$ cat config.mk
export PLATFORM = ihp-sg13g2
export DESIGN_NAME = mem_port_arbiter
export DESIGN_NICKNAME = d
export VERILOG_FILES = /design/src/rtl/mem_port_arbiter.sv
export SDC_FILE = /design/constraint.sdc
export NUM_CORES = 1
export LEC_CHECK = 0
export ABC_AREA = 1
export BUFFER_PORTS_ARGS = -buffer_cell sg13g2_buf_2
export CORE_ASPECT_RATIO = 0.7
export CORE_MARGIN = 20
export CORE_UTILIZATION = 48
export CTS_BUF_LIST = sg13g2_buf_8
export CTS_CLUSTER_SIZE = 6
export DETAILED_ROUTE_END_ITERATION = 12
export PLACE_DENSITY = 0.9
export SKIP_CTS_REPAIR_TIMING = 1
export SYNTH_ARGS = -nofsm -noshare
export SYNTH_HDL_FRONTEND = slang
export SYNTH_SLANG_ARGS = --single-unit
$ cat constraint.sdc
create_clock -name clk -period 1 [get_ports clk]
set_input_delay 0.2 -clock clk [delete_from_list [all_inputs] [get_ports clk]]
set_output_delay 0.2 -clock clk [all_outputs]
set_load 0.01 [all_outputs]
$ cat src/rtl/mem_port_arbiter.sv
// Purpose : shares one fixed-latency memory port between the CPU (port 0) and the loader/debug port (port 1).
// Latency : gnt one cycle after req is seen in IDLE; done MEM_LATENCY cycles after gnt; one idle cycle between accesses.
// Backpr. : a req arriving while busy is held off until IDLE; the losing requester keeps req high and waits.
//
// Ports:
//   clk, reset                           clock, synchronous active-high reset
//   cpu_req/we/addr/wdata -> cpu_gnt/done/rdata   CPU request and response
//   ldr_req/we/addr/wdata -> ldr_gnt/done/rdata   loader request and response
//   mem_en/we/addr/wdata, mem_rdata               memory-side port
// Build option: define ARB_ROUND_ROBIN_EN to alternate the winner on simultaneous requests;
// without it the CPU always wins a tie.
module mem_port_arbiter #(
    parameter int ADDR_W      = 32,
    parameter int DATA_W      = 32,
    parameter int MEM_LATENCY = 1
) (
    input  logic              clk,
    input  logic              reset,
    input  logic              cpu_req,
    input  logic              cpu_we,
    input  logic [ADDR_W-1:0] cpu_addr,
    input  logic [DATA_W-1:0] cpu_wdata,
    output logic              cpu_gnt,
    output logic              cpu_done,
    output logic [DATA_W-1:0] cpu_rdata,
    input  logic              ldr_req,
    input  logic              ldr_we,
    input  logic [ADDR_W-1:0] ldr_addr,
    input  logic [DATA_W-1:0] ldr_wdata,
    output logic              ldr_gnt,
    output logic              ldr_done,
    output logic [DATA_W-1:0] ldr_rdata,
    output logic              mem_en,
    output logic              mem_we,
    output logic [ADDR_W-1:0] mem_addr,
    output logic [DATA_W-1:0] mem_wdata,
    input  logic [DATA_W-1:0] mem_rdata
);

    if (MEM_LATENCY < 1 || MEM_LATENCY > 15) begin : g_bad_latency
        $error("mem_port_arbiter: MEM_LATENCY must be in 1..15");
    end

    typedef enum logic [1:0] {
        S_IDLE   = 2'd0,
        S_ACCESS = 2'd1,
        S_WAIT   = 2'd2,
        S_RESP   = 2'd3
    } state_e;

    localparam logic       OWN_CPU  = 1'b0;
    localparam logic       OWN_LDR  = 1'b1;
    localparam logic [3:0] CNT_INIT = 4'(MEM_LATENCY - 1);

    state_e            state_q, state_d;
    logic              owner_q, owner_d;
    logic              last_owner_q, last_owner_d;
    logic              we_q, we_d;
    logic [ADDR_W-1:0] addr_q, addr_d;
    logic [DATA_W-1:0] wdata_q, wdata_d;
    logic [3:0]        cnt_q, cnt_d;
    logic [DATA_W-1:0] cpu_rdata_q, cpu_rdata_d;
    logic [DATA_W-1:0] ldr_rdata_q, ldr_rdata_d;
    logic              win_ldr;

`ifdef ARB_ROUND_ROBIN_EN
    // On a tie, hand the port to whichever side did not own it last time.
    assign win_ldr = (cpu_req && ldr_req) ? (last_owner_q == OWN_CPU) : ldr_req;
`else
    assign win_ldr = ldr_req && !cpu_req;
    // Ownership history is still kept so both builds share one state machine.
    logic last_owner_unused;
    assign last_owner_unused = last_owner_q;
`endif

    always_comb begin
        state_d      = state_q;
        owner_d      = owner_q;
        last_owner_d = last_owner_q;
        we_d         = we_q;
        addr_d       = addr_q;
        wdata_d      = wdata_q;
        cnt_d        = cnt_q;
        cpu_rdata_d  = cpu_rdata_q;
        ldr_rdata_d  = ldr_rdata_q;
        case (state_q)
            S_IDLE: begin
                if (cpu_req || ldr_req) begin
                    state_d = S_ACCESS;
                    owner_d = win_ldr;
                    we_d    = win_ldr ? ldr_we    : cpu_we;
                    addr_d  = win_ldr ? ldr_addr  : cpu_addr;
                    wdata_d = win_ldr ? ldr_wdata : cpu_wdata;
                end
            end
            S_ACCESS: begin
                cnt_d   = CNT_INIT;
                state_d = (MEM_LATENCY == 1) ? S_RESP : S_WAIT;
            end
            S_WAIT: begin
                cnt_d = cnt_q - 4'd1;
                if (cnt_q == 4'd1) begin
                    state_d = S_RESP;
                end
            end
            S_RESP: begin
                if (!we_q) begin
                    if (owner_q == OWN_LDR) begin
                        ldr_rdata_d = mem_rdata;
                    end else begin
                        cpu_rdata_d = mem_rdata;
                    end
                end
                last_owner_d = owner_q;
                state_d      = S_IDLE;
            end
            default: state_d = S_IDLE;
        endcase
    end

    always_ff @(posedge clk) begin
        if (reset) begin
            state_q      <= S_IDLE;
            owner_q      <= OWN_CPU;
            last_owner_q <= OWN_LDR;
            we_q         <= 1'b0;
            addr_q       <= '0;
            wdata_q      <= '0;
            cnt_q        <= 4'd0;
            cpu_rdata_q  <= '0;
            ldr_rdata_q  <= '0;
        end else begin
            state_q      <= state_d;
            owner_q      <= owner_d;
            last_owner_q <= last_owner_d;
            we_q         <= we_d;
            addr_q       <= addr_d;
            wdata_q      <= wdata_d;
            cnt_q        <= cnt_d;
            cpu_rdata_q  <= cpu_rdata_d;
            ldr_rdata_q  <= ldr_rdata_d;
        end
    end

    logic resp_rd;
    assign resp_rd = (state_q == S_RESP) && !we_q;

    assign mem_en    = (state_q == S_ACCESS);
    assign mem_we    = (state_q == S_ACCESS) && we_q;
    assign mem_addr  = addr_q;
    assign mem_wdata = wdata_q;

    assign cpu_gnt  = (state_q == S_ACCESS) && (owner_q == OWN_CPU);
    assign ldr_gnt  = (state_q == S_ACCESS) && (owner_q == OWN_LDR);
    assign cpu_done = (state_q == S_RESP)   && (owner_q == OWN_CPU);
    assign ldr_done = (state_q == S_RESP)   && (owner_q == OWN_LDR);

    // Read data is only valid on mem_rdata during RESP, so it is forwarded in
    // the done cycle and the register holds it from then on.
    assign cpu_rdata = (resp_rd && owner_q == OWN_CPU) ? mem_rdata : cpu_rdata_q;
    assign ldr_rdata = (resp_rd && owner_q == OWN_LDR) ? mem_rdata : ldr_rdata_q;

endmodule

After elaboration in Yosys (flattened, before gate mapping) --
Index checks and enable logic that the tools add are counted.
Word-level totals: flip-flop bits (word level) 136, bits in latches 0, bits in writable memories 0, ROM bits 0, bits of input ports 166, output and inout bits 134, logic and storage cells 44, memories 0
Cells by class: add/sub/neg operators 1, $mul 0, divide/modulo/power cells 0, magnitude comparators 0, eq/ne operators 6, shifts and indexed selects 0, muxes and demuxes 9, bitwise operators 2, reductions and logical operators 18
Operators by type and width (number):
- $mux W32 | 4
- $logic_and A1 B1 Y1 | 9
- $pmux W2 S4 | 1
- $pmux W4 S2 | 1
- $reduce_and A3 Y1 | 2
- $eq A2 B2 Y1 const B | 2
- $eq A4 B1 Y1 const B | 1
- $mux W2 | 2
- $ne A2 B2 Y1 const B | 2
- $reduce_and A2 Y1 | 2
- $sub A4 B1 Y4 const B | 1
- $eq A2 B1 Y1 const B | 1
- $logic_not A1 Y1 | 2
- $logic_not A2 Y1 | 1
- $not A1 Y1 | 2
- $reduce_bool A2 Y1 | 1
- $logic_or A1 B1 Y1 | 1
- $mux W1 | 1

Depth between registers and ports, before layout --
Gate-level depths: netlist of the first run.
depth after elaboration 4, mapped depth 8

Worst setup path after synthesis of the first run --
Ideal clock, no wire load.
path kind reg2out, start register state_q[1], end output port ldr_rdata[0], arrival time 0.798 ns, path slack 0.002 ns, stages on the path, launching flop included 9, path buffers 2, cells stage by stage dfrbpq_1 -> nand2_2 -> nor2_2 -> buf_8 -> nand2_2 -> buf_8 -> nand2_2 -> nand2_2 -> inv_1
Between the ends: longest elaborated chain between the ends 4
RTL lines:
- start, declared | line 55 | state_e state_q, state_d;
- start signal, assigned | line 133 | state_q <= state_d;
- $eq A2 B2 Y1 | line 146 | assign resp_rd = (state_q == S_RESP) && !we_q;
- $logic_and A1 B1 Y1 | line 146
- $logic_and A1 B1 Y1 | line 161 | assign ldr_rdata = (resp_rd && owner_q == OWN_LDR) ? mem_rdata : ldr_rdata_q;
- $mux W32 | line 161
- end, declared | line 32 | output logic [DATA_W-1:0] ldr_rdata,
Every way passes these cells.

Worst setup path after layout of the first run --
start register state_q[1], end output port cpu_rdata[4]
Between the ends: longest elaborated chain between the ends 4
RTL lines:
- $eq A2 B2 Y1 | line 146
- $logic_and A1 B1 Y1 | line 146
- $logic_and A1 B1 Y1 | line 160 | assign cpu_rdata = (resp_rd && owner_q == OWN_CPU) ? mem_rdata : cpu_rdata_q;
- $mux W32 | line 160
- end, declared | line 25 | output logic [DATA_W-1:0] cpu_rdata,
Every way passes these cells.

==> metrics.cfg, run 1 <==
[run_status]
status=finished, violations left
failing_checks=max-fanout violations, negative setup slack

[sta]
final_min_period_over_clock_period=1.48
timing.final.hold_violations=0
final-setup-viol-count=196
setup_tns_ns=-44.07
fin_ws_ns=-0.483
skew_ns=0.0112
maxSlewViolCount=0
slew_headroom=0.879
setup_repair_after_global_routing_missed_its_margin=yes
final_hold_slack_ns=0.138
max_clock_freq_mhz=674
fanout_violations=1
worst-slew-pin-transition_ns=0.302
post-route-min-period_ns=1.48

[finish]
post-route-util=0.799
cell_area_after_layout_sq_mm=0.0233
mostFrequentLayoutCell=sg13g2_buf_2
layoutNonFillerInstCount=1704
layout.nets=1864
area_used_by_multi_input_combinational_logic_sq_mm=0.00678
drive_above_1_share=0.492
register_area_sq_mm=0.00667
final_cell_mix=sg13g2_buf_2, sg13g2_nand2_2, sg13g2_buf_8
area_growth_syn_to_layout_pct=59.2
insertedDiodeCount=0
nFillCells=1043

[min_path]
hold-path-cell-count=3
timing.hold.worst.class=input port to flip-flop

[critical_path]
crit_path_start_kind=flip-flop
worst_r2r_path_depth=10
timing_worst_setup_path_type=flip-flop to output pin
worstPathArrival_ns=1.28
critPathMaxFanout=8
critical_path_end_type=output pin
required_ns=0.80
reg2reg_slack_ns=-0.22

[clock_network]
clock_path_buffers=3
cts_root_buf=sg13g2_buf_8
cts_htree_levels=5
insertion_delay_ns=0.30
clock_sinks=136
path_clk_slew_ns=0.03
tritoncts.num_buffers=49
tritoncts_clock_tree=done

[pwr]
cellPowerDensity_mw_per_mm2=758
vdd.ir_drop.worst_v=0.0170
p_leak_uw=0.635

[floorplanning]
tap_cells=0
chipHeight_microns=186
floorplan.core_area_sq_mm=0.0291
die_footprint_sq_mm=0.0463
row_count=37
ios=300
die_w_microns=249
floorplan.initialDensity=0.502

[global_routing]
antenna_found_initial=0
globalRouteOverflowTotal=0
grt.total_usage=0.110
grt_max_degree=17
first_pass_grt_wire_length_microns=58100
vias_in_the_first_global_route=8282

[yosys]
syn_std_cell_area_sq_mm=0.0146
synthesis.area_per_instance_sq_um=13.8
ys_seq_elements=136
netlist_instances=1059
synth_cell_type_count=20
ys_seq_area_frac=0.456
synth_warnings=1

[routing]
route.antenna.remaining_nets=0
postRouteWirelength_microns=47500
routed_wire_length_per_instance_microns=27.9
dr_total_vias=8929
drc_errors=0
drt_first_iter_violations=726
drt_pass1_iterations=5
route.detailed.vias_per_inst=5.24

[placed_design]
placed_cells=1624
total_placed_instance_area_sq_mm=0.0199
port_buffer_count=299
gp_routability_congestion=0.613
place.detailed.hpwl_microns=31700

[run]
cap_violations=0

flip-flops by register name (all words and copies together) (netlist names):
signal / count
owner_q: 1
state_q: 2
cpu_rdata_q: 32
we_q: 1
ldr_rdata_q: 32
mem_addr: 32
mem_wdata: 32
cnt_q: 4
worst max-delay path, stage by stage (launching register included):
cell,delay [ns]
sg13g2_dfrbpq_2,0.20
sg13g2_nand2_2,0.08
sg13g2_nor2_2,0.16
sg13g2_nand2_2,0.09
sg13g2_buf_8,0.12
sg13g2_buf_16,0.09
sg13g2_nand2_2,0.04
sg13g2_nand2_2,0.07
sg13g2_inv_2,0.06
sg13g2_buf_8,0.08
final cells by class:
class / instances / share of cell area
timing repair buffer: 519 / 0.284
inverter: 169 / 0.0441
clock buffer: 49 / 0.0496
tie: 136 / 0.0424
sequential: 136 / 0.286
multi-input combinational: 687 / 0.291
clock inverter: 8 / 0.00187
per-layer routing:
metal	up-vias	share of wire	wire length, microns	GRT usage
Metal1	4406	-	-	-
Metal2	4114	0.56	26400	0.283
Metal3	405	0.38	18100	0.166
Metal4	4	0.063	3010	0.00446
Metal5	-	0.00032	15	0
power breakdown:
| group | internal [uW] | total, uW | switching, uW |
|---|---|---|---|
| registers | 8030 | 8200 | 164 |
| logic | 2020 | 3960 | 1940 |
| clock network | 3600 | 5480 | 1870 |
Yosys cell counts:
library cell | instances | area share
sg13g2_tiehi | 1 | 0.00050
sg13g2_inv_2 | 1 | 0.00050
sg13g2_nand2b_1 | 65 | 0.040
sg13g2_buf_8 | 10 | 0.016
sg13g2_buf_4 | 6 | 0.0060
sg13g2_a21oi_1 | 5 | 0.0031
sg13g2_nand3_1 | 66 | 0.041
sg13g2_buf_2 | 38 | 0.024
sg13g2_nand2_1 | 84 | 0.042
sg13g2_inv_1 | 168 | 0.063
sg13g2_nand2_2 | 123 | 0.092
sg13g2_nor4_1 | 1 | 0.00074
sg13g2_nor2b_1 | 133 | 0.083
sg13g2_nor2_1 | 79 | 0.039
sg13g2_nor2_2 | 63 | 0.047
sg13g2_nand4_1 | 1 | 0.00074
sg13g2_buf_1 | 12 | 0.0060
sg13g2_nor3_1 | 66 | 0.041
sg13g2_dfrbpq_1 | 136 | 0.46
sg13g2_o21ai_1 | 1 | 0.00062
metrics by stage:
step | setup WS (ns) | power, uW
2_1_floorplan | 0.00243 | 9770
3_3_place_gp | -0.0821 | 11100
3_5_place_dp | -0.138 | 11300
4_1_cts | -0.478 | 16700
5_1_grt | -0.568 | 18200
6_report | -0.483 | 17600
path summary, 6_finish.rpt:
check	from	to
worst min-delay path	reset	ldr_rdata_q[9]$_SDFFE_PP0P_
worst max register to register	state_q[1]$_SDFFE_PP0P_	mem_wdata[27]$_SDFFE_PP0P_
worst max-delay path	state_q[1]$_SDFFE_PP0P_	cpu_rdata[4]
worst min register to register	cnt_q[0]$_SDFFE_PP0P_	cnt_q[0]$_SDFFE_PP0P_
cell families after synthesis:
kind of cell,share of synthesized area
AO/OA/AOI/OAI,0.00372
buffers and inverters,0.115
flip-flops,0.456
other,0.000496
AND/OR/NAND/NOR,0.426
No activity file was read; power rests on OpenSTA's default activity.
==> run 2, diff against run 1 <==
--- a/config.mk
+++ b/config.mk
@@ -13,7 +13,8 @@
 export CTS_BUF_LIST = sg13g2_buf_8
 export CTS_CLUSTER_SIZE = 6
 export DETAILED_ROUTE_END_ITERATION = 12
-export PLACE_DENSITY = 0.9
+export HOLD_SLACK_MARGIN = 0.1
+export PLACE_DENSITY_LB_ADDON = 0.08
 export SKIP_CTS_REPAIR_TIMING = 1
 export SYNTH_ARGS = -nofsm -noshare
 export SYNTH_HDL_FRONTEND = slang
==> run 2 against run 1 <==
The run still ends with max-fanout violations, negative setup slack unresolved; first-iteration DRC count is 57% lower; largest cell class is now registers; core utilization shrank 3.8 points; register-to-register slack lost 0.18 ns; critical path type unchanged; largest power group unchanged; maximum frequency increased by 5.3%; global-route usage shrank 0.45 points; hold slack gained 0.049 ns.
==> metrics.cfg, run 2 (synthesis gave the netlist of run 1 again) <==
[sta]
final_min_period_over_clock_period=1.41  ; -0.0751
slew_headroom=0.923  ; +0.0439
final_hold_slack_ns=0.186  ; +0.0488 ns
setup_repair_after_global_routing_missed_its_margin=yes
worst-slew-pin-transition_ns=0.192  ; -0.110 ns
post-route-min-period_ns=1.41  ; -0.0751 ns
final-setup-viol-count=169  ; -14%
timing.final.hold_violations=0  ; unchanged
fin_ws_ns=-0.408  ; +0.0751 ns
skew_ns=0.00838  ; -0.00283 ns
fanout_violations=1  ; unchanged
max_clock_freq_mhz=710  ; +5.3%
maxSlewViolCount=0  ; unchanged

[run]
cap_violations=0  ; unchanged

[clock_network]
tritoncts.num_buffers=49  ; unchanged
clock_path_buffers=3  ; unchanged
tritoncts_clock_tree=done
path_clk_slew_ns=0.03  ; about the same
cts_root_buf=sg13g2_buf_8
insertion_delay_ns=0.30  ; about the same
clock_sinks=136  ; unchanged
cts_htree_levels=5  ; unchanged

[routing]
route.antenna.remaining_nets=0  ; unchanged
drc_errors=0  ; unchanged
drt_first_iter_violations=314  ; -57%
route.detailed.vias_per_inst=4.57  ; -13%
routed_wire_length_per_instance_microns=21.9  ; -21%
drt_pass1_iterations=4  ; -1
postRouteWirelength_microns=38000  ; -20%
dr_total_vias=7909  ; -11%

[floorplanning]
die_w_microns=249  ; unchanged
floorplan.core_area_sq_mm=0.0291  ; unchanged
chipHeight_microns=186  ; unchanged
floorplan.initialDensity=0.502  ; unchanged
row_count=37  ; unchanged
ios=300  ; unchanged
die_footprint_sq_mm=0.0463  ; unchanged
tap_cells=0  ; unchanged

[finish]
final_cell_mix=sg13g2_buf_2, sg13g2_inv_1, sg13g2_tiehi
area_growth_syn_to_layout_pct=51.6
nFillCells=1365  ; +31%
cell_area_after_layout_sq_mm=0.0222  ; -4.8%
insertedDiodeCount=0  ; unchanged
post-route-util=0.761  ; -0.0381
mostFrequentLayoutCell=sg13g2_buf_2
layout.nets=1892  ; +1.5%
drive_above_1_share=0.403  ; -0.0888

[placed_design]
total_placed_instance_area_sq_mm=0.0200  ; +0.59%
placement.setup.worst_slack_ns=-0.236  ; -0.0983 ns
gp_routability_congestion=0.604  ; -1.5%
place.detailed.hpwl_microns=30400  ; -4.1%
port_buffer_count=299  ; unchanged

[min_path]
timing.hold.worst.class=input port to flip-flop
worstHoldStart=ldr_wdata[4]

[critical_path]
critical_path.reg2reg.startpoint=state_q[1]$_SDFFE_PP0P_
required_ns=0.80  ; about the same
critical_path_end_type=output pin
worstPathArrival_ns=1.21  ; -0.07 ns
crit_path_start_kind=flip-flop
critPathMaxFanout=7  ; -1
worst_setup_path_startpoint=state_q[1]$_SDFFE_PP0P_
timing_worst_setup_path_type=flip-flop to output pin

[pwr]
p_leak_uw=0.622  ; -2.1%
cellPowerDensity_mw_per_mm2=761  ; +0.49%
vdd.ir_drop.worst_v=0.0199  ; +17%
total_power_uw=16900  ; -4.3%

[global_routing]
globalRouteOverflowTotal=0  ; unchanged
first_pass_grt_wire_length_microns=55800  ; -4.0%
grt_max_degree=17  ; unchanged
vias_in_the_first_global_route=8247  ; -0.42%
antenna_found_initial=0  ; unchanged
grt.total_usage=0.105  ; -0.00446

[run_status]
status=finished, violations left
failing_checks=max-fanout violations, negative setup slack

==> run 2: cell count changes in the layout (fill, tap and decap cells not counted), sizes merged <==
cell,delta
buf,+28
==> run 2: worst paths after layout <==
check / endpoint / slack [ns] / cells after the start
setup / recovery: ldr_rdata[9] / -0.41 / 9
hold / removal: mem_wdata[4]$_SDFFE_PP0P_ / 0.19 / 4
setup reg to reg: ldr_rdata_q[30]$_SDFFE_PP0P_ / -0.40 / 14
hold reg to reg: cnt_q[0]$_SDFFE_PP0P_ / 0.32 / 2
==> run 2: cell type report <==
class	instances	area, sq um	area share
multi-input cells	687	6360	0.287
repair buffers	547	5970	0.269
flip-flops and latches	136	6670	0.301
clock buffers	49	1160	0.0521
clock inverters	8	43.5	0.00196
inverters	169	978	0.0441
tie cells	136	987	0.0445
==> run 2: worst max-delay path, cell delays in order, from the launching register on <==
cell and delay, ns:
sg13g2_dfrbpq_1 0.18, sg13g2_nand2_2 0.07, sg13g2_nor2_2 0.14, sg13g2_nand2_2 0.11
sg13g2_buf_8 0.12, sg13g2_buf_16 0.08, sg13g2_nand2_2 0.03, sg13g2_nand2_2 0.05
sg13g2_inv_2 0.04, sg13g2_buf_8 0.07
==> run 2: metal layers <==
metal,wire [microns],vias to the layer above,global-route usage
Metal1,-,4449,-
Metal5,0,-,0
Metal4,461,0,0.00155
Metal3,16300,79,0.168
Metal2,21200,3381,0.262
==> run 2: where the power goes <==
part / switching [uW] / internal [uW]
registers: 137 / 8030
logic: 1580 / 1670
clock network: 1850 / 3600
total: 3580 / 13300
==> run 2: metrics by stage <==
step | std cells | TNS (ns)
global placement | 1644 | -3.57
finish | 1732 | -32.08
detailed placement | 1645 | -8.46
CTS | 1702 | -31.48
global route | 1732 | -47.42
floorplan | 1194 | 0
==> run 3, diff against run 2 <==
--- a/config.mk
+++ b/config.mk
@@ -9,7 +9,7 @@
 export BUFFER_PORTS_ARGS = -buffer_cell sg13g2_buf_2
 export CORE_ASPECT_RATIO = 0.7
 export CORE_MARGIN = 20
-export CORE_UTILIZATION = 48
+export CORE_UTILIZATION = 35
 export CTS_BUF_LIST = sg13g2_buf_8
 export CTS_CLUSTER_SIZE = 6
 export DETAILED_ROUTE_END_ITERATION = 12
==> run 3 against run 2 <==
The flow still finishes with violations (max-fanout violations, negative setup slack); critical path depth did not move; sequential cell count did not move; first-iteration DRC count down 32%; power increased by 1.9%; via count is 2.6% lower; clock power about the same; global-route usage is 2.5 points lower; wire length about the same; register-to-register slack better by 0.26 ns; clock skew is 0.0016 ns lower; non-clock buffer count decreased by 10; clock-buffer cell count unchanged; critical path type unchanged; highest routed layer unchanged.
==> metrics.cfg, run 3 (synthesis gave the netlist of run 1 again) <==
[finish]
post-route-util=0.562  ; -0.199
area_growth_syn_to_layout_pct=55.9
nFillCells=2430  ; +78%
mostFrequentLayoutCell=sg13g2_buf_2
layout.nets=1882  ; -0.53%
drive_above_1_share=0.439  ; +0.0360
insertedDiodeCount=0  ; unchanged
final_cell_mix=sg13g2_buf_2, sg13g2_inv_1, sg13g2_tiehi

[critical_path]
crit_path_start_kind=flip-flop
timing.critical_path.buf_inv=5  ; +1
critPathMaxFanout=5  ; -2
worst_path_most_repeated_cell=sg13g2_buf_2
cp_slowest_stage_delay_ns=0.18  ; about the same
critical_path.reg2reg.startpoint=state_q[1]$_SDFFE_PP0P_
timing_worst_setup_path_type=flip-flop to output pin
worstPathArrival_ns=1.22  ; about the same
critical_path.slowest_cell=sg13g2_dfrbpq_2
critical_path_end_type=output pin
top_family_by_delay_on_critical_path=buffers and inverters
required_ns=0.80  ; about the same
cp_cell_sequence=nand2_2 -> nor2_2 -> buf_2 -> buf_8 -> buf_16 -> nand3_1 -> nand2_1 -> inv_1 -> buf_2
worst_setup_path_startpoint=state_q[1]$_SDFFE_PP0P_

[placed_design]
placement.setup.worst_slack_ns=-0.335  ; -0.0996 ns
place.detailed.hpwl_microns=30700  ; +0.78%
port_buffer_count=299  ; unchanged
gp_routability_congestion=0.591  ; -2.1%

[global_routing]
first_pass_grt_wire_length_microns=55900  ; +0.21%
grt.total_usage=0.0807  ; -0.0245
antenna_found_initial=0  ; unchanged
globalRouteOverflowTotal=0  ; unchanged
grt_max_degree=17  ; unchanged
vias_in_the_first_global_route=8328  ; +0.98%

[sta]
fin_ws_ns=-0.421  ; -0.0131 ns
setup_repair_after_global_routing_missed_its_margin=yes
slew_headroom=0.906  ; -0.0171
timing.final.hold_violations=0  ; unchanged
maxSlewViolCount=0  ; unchanged
skew_ns=0.00682  ; -0.00157 ns
post-route-min-period_ns=1.42  ; +0.0131 ns
worst-slew-pin-transition_ns=0.235  ; +0.0428 ns
final_min_period_over_clock_period=1.42  ; +0.0131
fanout_violations=1  ; unchanged
max_clock_freq_mhz=704  ; -0.92%
final-setup-viol-count=147  ; -13%

[routing]
postRouteWirelength_microns=38000  ; about the same
drt_pass1_iterations=4  ; unchanged
routed_wire_length_per_instance_microns=22.0  ; +0.50%
detailroute.wirelength.metal3_microns=17200  ; +5.7%
wl_metal2_microns=20700  ; -2.8%
route.detailed.vias_per_inst=4.47  ; -2.1%
route.antenna.remaining_nets=0  ; unchanged
sum_of_metal4_wire_segment_lengths_after_detailed_routing_microns=96  ; -79%
dr_total_vias=7700  ; -2.6%
drt_first_iter_violations=212  ; -32%
route.top_layer_used=Metal4
drc_errors=0  ; unchanged

[pwr]
pwr-share-seq=0.475  ; -0.009
vdd.ir_drop.worst_v=0.0200  ; +0.80%
cellPowerDensity_mw_per_mm2=755  ; -0.89%
p_leak_uw=1.27  ; +100%
p_int_uw=13600  ; +2.0%
p_comb_frac=0.209  ; +0.016
share_clk_of_total_power=0.316  ; -0.007
total_power_uw=17200  ; +1.9%
power.switching_fraction=0.211  ; -0.000836
switching_power_uw=3630  ; +1.5%

[clock_network]
cts_root_buf=sg13g2_buf_8
tritoncts_clock_tree=done
clock_sinks=136  ; unchanged
clock_path_buffers=3  ; unchanged
path_clk_slew_ns=0.03  ; about the same
cts_htree_levels=5  ; unchanged
insertion_delay_ns=0.30  ; about the same
tritoncts.num_buffers=49  ; unchanged

[floorplanning]
row_count=44  ; +19%
ios=300  ; unchanged
die_w_microns=284  ; +14%
floorplan.core_area_sq_mm=0.0406  ; +39%
chipHeight_microns=211  ; +13%
tap_cells=0  ; unchanged
floorplan.initialDensity=0.361  ; -0.141
die_footprint_sq_mm=0.0600  ; +30%

[run]
cap_violations=0  ; unchanged

[run_status]
status=finished, violations left
failing_checks=max-fanout violations, negative setup slack

[min_path]
worstHoldStart=cpu_addr[20]
timing.hold.worst.class=input port to flip-flop

run 3: cell types whose count changed in the layout (fill, tap and decap cells not counted):
cell	change
sg13g2_nor3_1	-32
sg13g2_nor3_2	+32
sg13g2_buf_1	-30
sg13g2_buf_2	+14
sg13g2_buf_16	+11
sg13g2_nor2_1	-10
sg13g2_nor2_2	+10
sg13g2_buf_4	-8
sg13g2_inv_2	-6
sg13g2_inv_1	+5
sg13g2_buf_8	+3
sg13g2_dfrbpq_1	-1
sg13g2_dfrbpq_2	+1
sg13g2_inv_4	+1
run 3: power by group through the flow:
| stage | sequential [uW] | combinational, uW | clock [uW] |
|---|---|---|---|
| 2_1_floorplan | 8270 | 1500 | 0 |
| 3_3_place_gp | 8210 | 3070 | 0 |
| 3_5_place_dp | 8220 | 3080 | 0 |
| 4_1_cts | 8170 | 3090 | 5540 |
| 5_1_grt | 8200 | 3930 | 5800 |
| 6_report | 8170 | 3590 | 5440 |
run 3: metal layers:
metal / vias to the layer above / global-route usage
Metal3: 27 / 0.139
Metal2: 3237 / 0.188
Metal1: 4436 / -
Metal4: 0 / 0
Metal5: - / 0
run 3: final timing paths:
kind	cells after the start	slack (ns)	endpoint
worst min register to register	2	0.32	cnt_q[0]$_SDFFE_PP0P_
worst max register to register	11	-0.14	mem_wdata[14]$_SDFFE_PP0P_
worst max-delay path	9	-0.42	ldr_rdata[31]
worst min-delay path	4	0.18	mem_addr[20]$_SDFFE_PP0P_
run 3: cell type report:
class                   count  area (sq um)  area share
clock buffers              49          1160      0.0507
clock inverters             8          43.5     0.00191
inverters                 169           973      0.0427
multi-input cells         687          6630       0.291
flip-flops and latches    136          6670       0.292
tie cells                 136           987      0.0433
repair buffers            537          6340       0.278
run 3: worst reg2reg max path, stage by stage (launching register included):
cell	delay [ns]
sg13g2_dfrbpq_2	0.18
sg13g2_buf_1	0.08
sg13g2_buf_8	0.08
sg13g2_nor2_2	0.07
sg13g2_o21ai_1	0.10
sg13g2_buf_2	0.11
sg13g2_buf_8	0.08
sg13g2_buf_2	0.08
sg13g2_buf_8	0.08
sg13g2_nand2b_1	0.04
sg13g2_nand2_1	0.05
sg13g2_nor2_1	0.06
run 3: through the flow:
step	instances	hold slack (ns)	TNS [ns]	cell area, sq um
finish	1722	0.180	-31.04	22800
global route	1722	0.159	-48.38	22800
CTS	1700	0.156	-32.75	21200
detailed placement	1643	0.321	-13.17	20000
global placement	1642	0.311	-10.46	20000
floorplan	1194	0.296	0	15600
